### config.mk
export PLATFORM = ihp-sg13g2
export DESIGN_NAME = spm_program_loader_flat
export DESIGN_NICKNAME = d
export VERILOG_FILES = /design/src/rtl/spm_program_loader_if.sv /design/src/rtl/spm_program_loader.sv /design/src/flat_wrapper.sv
export SDC_FILE = /design/constraint.sdc
export NUM_CORES = 1
export LEC_CHECK = 0
export BUFFER_PORTS_ARGS = -buffer_cell sg13g2_buf_4
export CAP_MARGIN = 5
export CORE_MARGIN = 30
export CORE_UTILIZATION = 50
export DETAILED_ROUTE_END_ITERATION = 8
export GPL_TIMING_DRIVEN = 0
export PLACE_DENSITY_LB_ADDON = 0.1
export SKIP_LAST_GASP = 1
export SYNTH_ARGS = -nofsm -noshare
export SYNTH_HDL_FRONTEND = slang
export SYNTH_SLANG_ARGS = --single-unit
### constraint.sdc
create_clock -name clk -period 1.3 [get_ports clk]
set_clock_uncertainty 0.05 [all_clocks]
set_input_delay 0.195 -clock clk [delete_from_list [all_inputs] [get_ports clk]]
set_output_delay 0.195 -clock clk [all_outputs]
set_load 0.01 [all_outputs]
### src/rtl/spm_program_loader_if.sv
// rtl/spm_program_loader_if.sv - instruction-field stream and program-memory write bus of the SPM loader
interface spm_program_loader_if #(
    parameter int ADDR_SIZE = 8
);
    logic                 in_valid;
    logic                 in_ready;
    logic [3:0]           in_opcode;
    logic [1:0]           in_src;
    logic [1:0]           in_dest;
    logic [7:0]           in_operand;
    logic                 in_last;
    logic [ADDR_SIZE-1:0] mem_addr;
    logic [7:0]           mem_data;
    logic                 mem_write;

    modport master (
        output in_valid, in_opcode, in_src, in_dest, in_operand, in_last,
        input  in_ready, mem_addr, mem_data, mem_write
    );

    modport slave (
        input  in_valid, in_opcode, in_src, in_dest, in_operand, in_last,
        output in_ready, mem_addr, mem_data, mem_write
    );
endinterface

### src/rtl/spm_program_loader.sv
// rtl/spm_program_loader.sv - encodes SPM instructions into memory words and writes them, holding the CPU in reset
// Optional checksum output enabled by LOADER_CHECKSUM_EN.
module spm_program_loader #(
    parameter int WORD_SIZE = 8,
    parameter int ADDR_SIZE = 8,
    parameter int MEM_DEPTH = 256,
    parameter int BASE_ADDR = 0
) (
    input  logic clk,
    input  logic rst,
    input  logic start,
    spm_program_loader_if.slave bus,
    output logic busy,
    output logic done,
    output logic err,
    output logic cpu_rst_n
`ifdef LOADER_CHECKSUM_EN
    ,
    output logic [7:0] checksum
`endif
);
    // One extra counter bit so that stepping past the last address is visible instead of wrapping.
    localparam int CW = ADDR_SIZE + 1;
    localparam logic [CW-1:0] BASE  = CW'(BASE_ADDR);
    localparam logic [CW-1:0] LIMIT = CW'(MEM_DEPTH);
    localparam logic [3:0]    OP_MAX = 4'd8;
    localparam logic [3:0]    OP_RD  = 4'd5;

    typedef enum logic [2:0] {
        S_IDLE,
        S_ACCEPT,
        S_WR_INS,
        S_WR_ARG,
        S_DONE,
        S_ERR
    } state_t;

    state_t          state;
    state_t          state_nx;
    logic [CW-1:0]   addr;
    logic [3:0]      op_q;
    logic [1:0]      src_q;
    logic [1:0]      dest_q;
    logic [7:0]      operand_q;
    logic            last_q;

    logic            ready;
    logic            write;
    logic [ADDR_SIZE-1:0] waddr;
    logic [7:0]      wdata;
    logic            overflow;
    logic            two_word;
    logic            restart;
    logic [WORD_SIZE-1:0] ins_word;

    assign ins_word = {op_q, src_q, dest_q};
    assign overflow = (addr >= LIMIT);
    assign two_word = (op_q >= OP_RD);
    assign restart  = start && (state == S_IDLE || state == S_DONE || state == S_ERR);

    always_comb begin
        state_nx  = state;
        ready     = 1'b0;
        write     = 1'b0;
        waddr     = '0;
        wdata     = '0;
        busy      = 1'b0;
        done      = 1'b0;
        err       = 1'b0;
        cpu_rst_n = 1'b0;
        case (state)
            S_IDLE: begin
                if (start) state_nx = S_ACCEPT;
            end
            S_ACCEPT: begin
                ready = 1'b1;
                busy  = 1'b1;
                if (bus.in_valid) state_nx = (bus.in_opcode > OP_MAX) ? S_ERR : S_WR_INS;
            end
            S_WR_INS: begin
                busy = 1'b1;
                if (overflow) begin
                    state_nx = S_ERR;
                end else begin
                    write = 1'b1;
                    waddr = addr[ADDR_SIZE-1:0];
                    wdata = ins_word;
                    if (two_word)    state_nx = S_WR_ARG;
                    else if (last_q) state_nx = S_DONE;
                    else             state_nx = S_ACCEPT;
                end
            end
            S_WR_ARG: begin
                busy = 1'b1;
                if (overflow) begin
                    state_nx = S_ERR;
                end else begin
                    write    = 1'b1;
                    waddr    = addr[ADDR_SIZE-1:0];
                    wdata    = operand_q;
                    state_nx = last_q ? S_DONE : S_ACCEPT;
                end
            end
            S_DONE: begin
                done      = 1'b1;
                cpu_rst_n = 1'b1;
                if (start) state_nx = S_ACCEPT;
            end
            S_ERR: begin
                err = 1'b1;
                if (start) state_nx = S_ACCEPT;
            end
            default: state_nx = S_IDLE;
        endcase
    end

    assign bus.in_ready  = ready;
    assign bus.mem_write = write;
    assign bus.mem_addr  = waddr;
    assign bus.mem_data  = wdata;

    always_ff @(posedge clk or negedge rst) begin
        if (!rst) begin
            state     <= S_IDLE;
            addr      <= BASE;
            op_q      <= '0;
            src_q     <= '0;
            dest_q    <= '0;
            operand_q <= '0;
            last_q    <= 1'b0;
        end else begin
            state <= state_nx;
            if (restart) begin
                addr <= BASE;
            end else if (write) begin
                addr <= addr + 1'b1;
            end
            if (ready && bus.in_valid) begin
                op_q      <= bus.in_opcode;
                src_q     <= bus.in_src;
                dest_q    <= bus.in_dest;
                operand_q <= bus.in_operand;
                last_q    <= bus.in_last;
            end
        end
    end

`ifdef LOADER_CHECKSUM_EN
    always_ff @(posedge clk or negedge rst) begin
        if (!rst) begin
            checksum <= '0;
        end else if (restart) begin
            checksum <= '0;
        end else if (write) begin
            checksum <= checksum + wdata;
        end
    end
`endif
endmodule
### src/flat_wrapper.sv
// flat-port wrapper written by rule: the top's interface ports become plain ports
module spm_program_loader_flat 
#(
    parameter int WORD_SIZE = 8,
    parameter int ADDR_SIZE = 8,
    parameter int MEM_DEPTH = 256,
    parameter int BASE_ADDR = 0
)
  (clk, rst, start, busy, done, err, cpu_rst_n, bus_in_valid, bus_in_opcode, bus_in_src, bus_in_dest, bus_in_operand, bus_in_last, bus_in_ready, bus_mem_addr, bus_mem_data, bus_mem_write);
  spm_program_loader_if #(.ADDR_SIZE(ADDR_SIZE)) bus_i ();
  input  logic clk;
  input  logic rst;
  input  logic start;
  output logic busy;
  output logic done;
  output logic err;
  output logic cpu_rst_n;
  input wire logic [$bits(bus_i.in_valid)-1:0] bus_in_valid;
  input wire logic [$bits(bus_i.in_opcode)-1:0] bus_in_opcode;
  input wire logic [$bits(bus_i.in_src)-1:0] bus_in_src;
  input wire logic [$bits(bus_i.in_dest)-1:0] bus_in_dest;
  input wire logic [$bits(bus_i.in_operand)-1:0] bus_in_operand;
  input wire logic [$bits(bus_i.in_last)-1:0] bus_in_last;
  output wire logic [$bits(bus_i.in_ready)-1:0] bus_in_ready;
  output wire logic [$bits(bus_i.mem_addr)-1:0] bus_mem_addr;
  output wire logic [$bits(bus_i.mem_data)-1:0] bus_mem_data;
  output wire logic [$bits(bus_i.mem_write)-1:0] bus_mem_write;
  assign bus_i.in_valid = bus_in_valid;
  assign bus_i.in_opcode = bus_in_opcode;
  assign bus_i.in_src = bus_in_src;
  assign bus_i.in_dest = bus_in_dest;
  assign bus_i.in_operand = bus_in_operand;
  assign bus_i.in_last = bus_in_last;
  assign bus_in_ready = bus_i.in_ready;
  assign bus_mem_addr = bus_i.mem_addr;
  assign bus_mem_data = bus_i.mem_data;
  assign bus_mem_write = bus_i.mem_write;
  spm_program_loader #(.WORD_SIZE(WORD_SIZE), .ADDR_SIZE(ADDR_SIZE), .MEM_DEPTH(MEM_DEPTH), .BASE_ADDR(BASE_ADDR)) u_core (.clk(clk), .rst(rst), .start(start), .bus(bus_i), .busy(busy), .done(done), .err(err), .cpu_rst_n(cpu_rst_n));
endmodule
After elaboration in Yosys (flattened, before gate mapping) --
Index checks and enable logic that the tools add are counted.
Operators by class: magnitude comparators 3, reduce and logical (&&, ||, !) cells 10, muxes and demuxes 21, equal/unequal tests 7, $add $sub $neg 1
Operators with widths (number):
- $mux W8 | 4
- $mux W3 | 7
- $mux W9 | 2
- $pmux W8 S2 | 1
- $pmux W3 S4 | 1
- $add A9 B1 Y9 const B | 1
- $ge A9 B9 Y1 const B | 1
- $eq A3 B2 Y1 const B | 2
- $eq A3 B3 Y1 const B | 2
- $mux W1 | 6
- $reduce_or A3 Y1 | 2
- $ge A4 B3 Y1 const B | 1
- $gt A4 B4 Y1 const B | 1
- $eq A3 B1 Y1 const B | 1
- $logic_not A3 Y1 | 1
- $logic_and A1 B1 Y1 | 2
- $logic_or A1 B1 Y1 | 2
- $ne A2 B1 Y1 const B | 1
- $ne A2 B2 Y1 const B | 1
- $reduce_and A2 Y1 | 1
- $reduce_bool A2 Y1 | 1
- $reduce_or A2 Y1 | 1
Word-level totals: logic and storage cells 49, output and inout bits 22, flip-flop bits (word level) 29

Logic depth before layout (Yosys ltp) --
depth after elaboration 5, mapped depth 7, gate-level depth less buffers 5

Least setup slack after synthesis --
Ideal clock, no wire load.
path kind register -> register, from reg u_core.state[0], to reg u_core.op_q[1], path slack 0.235 ns, buffers on the path 2, data required time 1.128 ns, arrival 0.893 ns, clock period less this slack 1.065 ns, stages on the path, launching flop included 7, cell sequence dfrbpq_1 -> nor2b_2 -> and2_1 -> and2_1 -> buf_8 -> buf_8 -> mux2_1
Between the ends: cells in the longest elaborated chain, start to end 3
Ends and longest elaborated chain:
- start: declaration | RTL line spm_program_loader.sv:38 | state_t state;
- start signal: assignment | RTL line spm_program_loader.sv:132 | state <= state_nx;
- $eq A3 B1 Y1 | RTL line spm_program_loader.sv:71 | case (state)
- $mux W1 | RTL line spm_program_loader.sv:71
- via bus_in_ready | RTL line flat_wrapper.sv:24 | output wire logic [$bits(bus_i.in_ready)-1:0] bus_in_ready;
- $logic_and A1 B1 Y1 | RTL line spm_program_loader.sv:138 | if (ready && bus.in_valid) begin
- end signal: assignment | RTL line spm_program_loader.sv:139 | op_q <= bus.in_opcode;
- end: declaration | RTL line spm_program_loader.sv:41 | logic [3:0] op_q;
The timed path passes the listed nets, and every way through them passes these cells. A chain may end at the register's enable or synchronous reset.

Final worst setup path --
from reg u_core.state[1], to out bus_mem_data[1]
Between the ends: cells in the longest elaborated chain, start to end 2
Ends and longest elaborated chain:
- $eq A3 B2 Y1 | RTL line spm_program_loader.sv:71
- $pmux W8 S2 * | RTL line spm_program_loader.sv:71
- end: declaration | RTL line flat_wrapper.sv:26 | output wire logic [$bits(bus_i.mem_data)-1:0] bus_mem_data;
Mark *: on every way between the ends. The rest lies on a longest branch, timed or not.

==> metrics.txt <==
outcome=finished, final reports clean; final number of setup-violating endpoints=0; Design Power=0.00373 W; H-Tree Depth=3; hold_ws=0.104 ns; DR vias=1356; die area=18200 µm²; Final Critical Period=1.29 ns; GR Overflow Total=0; cell mode on critical path=buf_8; Clock Latency Late Sink=0.22 ns; vias in the first global route=1394; PD cells=948 nW/µm²; DR WL Metal3=2740 µm; area of the mapped netlist=2800 µm²; pins over their fanout limit=0; CP Capture Type=output port; aggregate routed wire length=6410 µm; post-route cell area=3930 µm²; number of max-slew violations in the final report=0; via density per instance=5.70; DRC errors left=0; Crit Path Max Fanout=8; DP HPWL=4970 µm; yosys warns=1; Static Leak=124 nW; CTS Buffer Depth=2; Root Buffer=buf_4; gr usage total=4.89%; Slew headroom=89.4%; peak supply drop=7.73 mV; CTS tree=built; die height=135 µm; Final Cycle Share=99.2%; Synth Flop Type=dfrbpq_1; CP Data Required Time=1.05 ns; Buf/Inv on CP=4; first-pass GRT wire length=9480 µm; Top Ports=43; nets@finish=258; Layout area overhead=40.6%; final hold vios=0; largest net degree at the start of global routing=9; CP max stage delay=0.20 ns; crit path cell chain=buf_8 > nor2b_2 > nand2_2 > buf_8 > buf_16 > nor2_2 > buf_8; FMAX=0.775 GHz; Synth cell types=26; Clock Sinks=29; Core ar.=5340 µm²; synthesized area per cell=17.5 µm²; RSZ-0062 raised after global routing=yes; Post-Syn Instances=160; die width=135 µm; #FFs+latches synth=29; initial antenna violation count=0; final core utilization=73.6%; initial core utilization=52.4%; min-delay worst type=input pin to async pin; ant diodes=0; post-synthesis sequential area ratio=50.8%; WL Metal2=3540 µm; DR iter-0 viols=63; Top delay family on crit path=buffers and inverters; DR pass1 iterations=4; Site Rows=19; syn_nets=181; n_taps=0; Arrival @ worst endpoint=1.05 ns; startpoint types=register; DR WL/cell=26.9 µm; crit path kind=register to output port; slowest library cell on the worst path=dfrbpq_2; fin worst setup slack=0.00980 ns; DR WL Metal4=123 µm; Worst-path clk slew=0.04 ns; share of post-route cells with drive strength above 1=32.4%; CTS buffer count=9; pre-CTS setup slack=-0.188 ns; I/O Buffers=42; Max Cap Violations=0; Placer Congestion=0.510; Slew @ Worst Pin=0.267 ns; Placed Instance Area=3490 µm²; Routed Antenna Nets=0
## final cells by class
class	instances	area, µm²
plain buffers	6	92.5
clock inverters	3	16.3
clock buffers	9	131
fillers	235	1410
inverters	10	56.2
multi-input cells	114	1260
flip-flops and latches	29	1420
repair buffers	67	956
## sequential cells by signal, summed over array words and instances, names as in the netlist
| signal | flops |
|---|---|
| u_core.src_q | 2 |
| u_core.last_q | 1 |
| u_core.dest_q | 2 |
| u_core.operand_q | 8 |
| u_core.state | 3 |
| u_core.addr | 9 |
| u_core.op_q | 4 |
## what timing repair did
item,CTS,global route
pin swaps,6,3
hold buffers,0,0
setup endpoints to repair,28,24
resized for setup,32,6
setup buffers,6,8
## metal layers
metal / GRT usage, % / vias to the layer above / part of all wire [%]
Metal1: - / 723 / -
Metal2: 12.5 / 605 / 55
Metal3: 7.55 / 26 / 43
Metal4: 0.0509 / 2 / 1.9
Metal5: 0 / - / 0.094
## kinds of logic after synthesis
group	synth area share [%]
flops	50.8
simple gates	20.9
xor+xnor	3.11
mux	11.0
compound gates	8.56
buf+inv	5.58
## worst register-to-register path, stage by stage, from the launching register on
cell	delay, ns
dfrbpq_2	0.22
nor2b_2	0.12
and2_1	0.11
and2_1	0.13
buf_8	0.10
buf_8	0.08
buf_4	0.12
mux2_1	0.17
## through the flow
step	std cells	setup TNS (ns)
detailed placement	213	-2.78
floorplan	160	0
finish	238	0
CTS	230	0
global route	238	-0.569
global placement	202	0
## path summary, 6_finish.rpt
kind                                startpoint  depth (start not counted)  slack (ns)                  end
setup / recovery               u_core.state[1]                          7        0.01      bus_mem_data[1]
hold / removal                             rst                          1        0.10      u_core.src_q[0]
setup reg to reg               u_core.state[0]                          7        0.08  u_core.operand_q[0]
hold reg to reg            u_core.operand_q[1]                          1        0.27  u_core.operand_q[1]
max in group asynchronous                  rst                          3        0.54  u_core.operand_q[4]
min in group clk             bus_in_operand[1]                          2        0.11  u_core.operand_q[1]
## placed cells by master (no fill, tap or decap), types with 5 or more instances in the layout
master / instances
o21ai_1: 8
inv_1: 12
and2_1: 16
xnor2_1: 6
a21oi_1: 16
buf_4: 46
nor2_2: 10
nand2_1: 5
buf_1: 22
mux2_1: 17
nor2_1: 11
dfrbpq_1: 27
buf_8: 13
## cells in the mapped netlist (2+ instances only)
| cell | count | area, µm² |
|---|---|---|
| nor2b_2 | 2 | 25.4 |
| nor2_1 | 21 | 152 |
| o21ai_1 | 8 | 72.6 |
| xnor2_1 | 6 | 87.1 |
| buf_8 | 3 | 70.8 |
| nor3_1 | 3 | 27.2 |
| nor4_1 | 4 | 43.5 |
| buf_1 | 4 | 29.0 |
| nand2b_1 | 4 | 36.3 |
| nand4_1 | 2 | 21.8 |
| a22oi_1 | 2 | 21.7 |
| and2_1 | 16 | 145 |
| inv_1 | 9 | 49.0 |
| a21oi_1 | 16 | 145 |
| nand2_1 | 5 | 36.3 |
| dfrbpq_1 | 29 | 1420 |
| mux2_1 | 17 | 308 |
## power by group
group	switching [W]	internal [W]	total [W]
Clock	0.000226	0.000259	0.000485
Combinational	0.000599	0.000829	0.00143
Sequential	0.000154	0.00166	0.00182
Note: power is estimated with default switching activity, not from simulation.
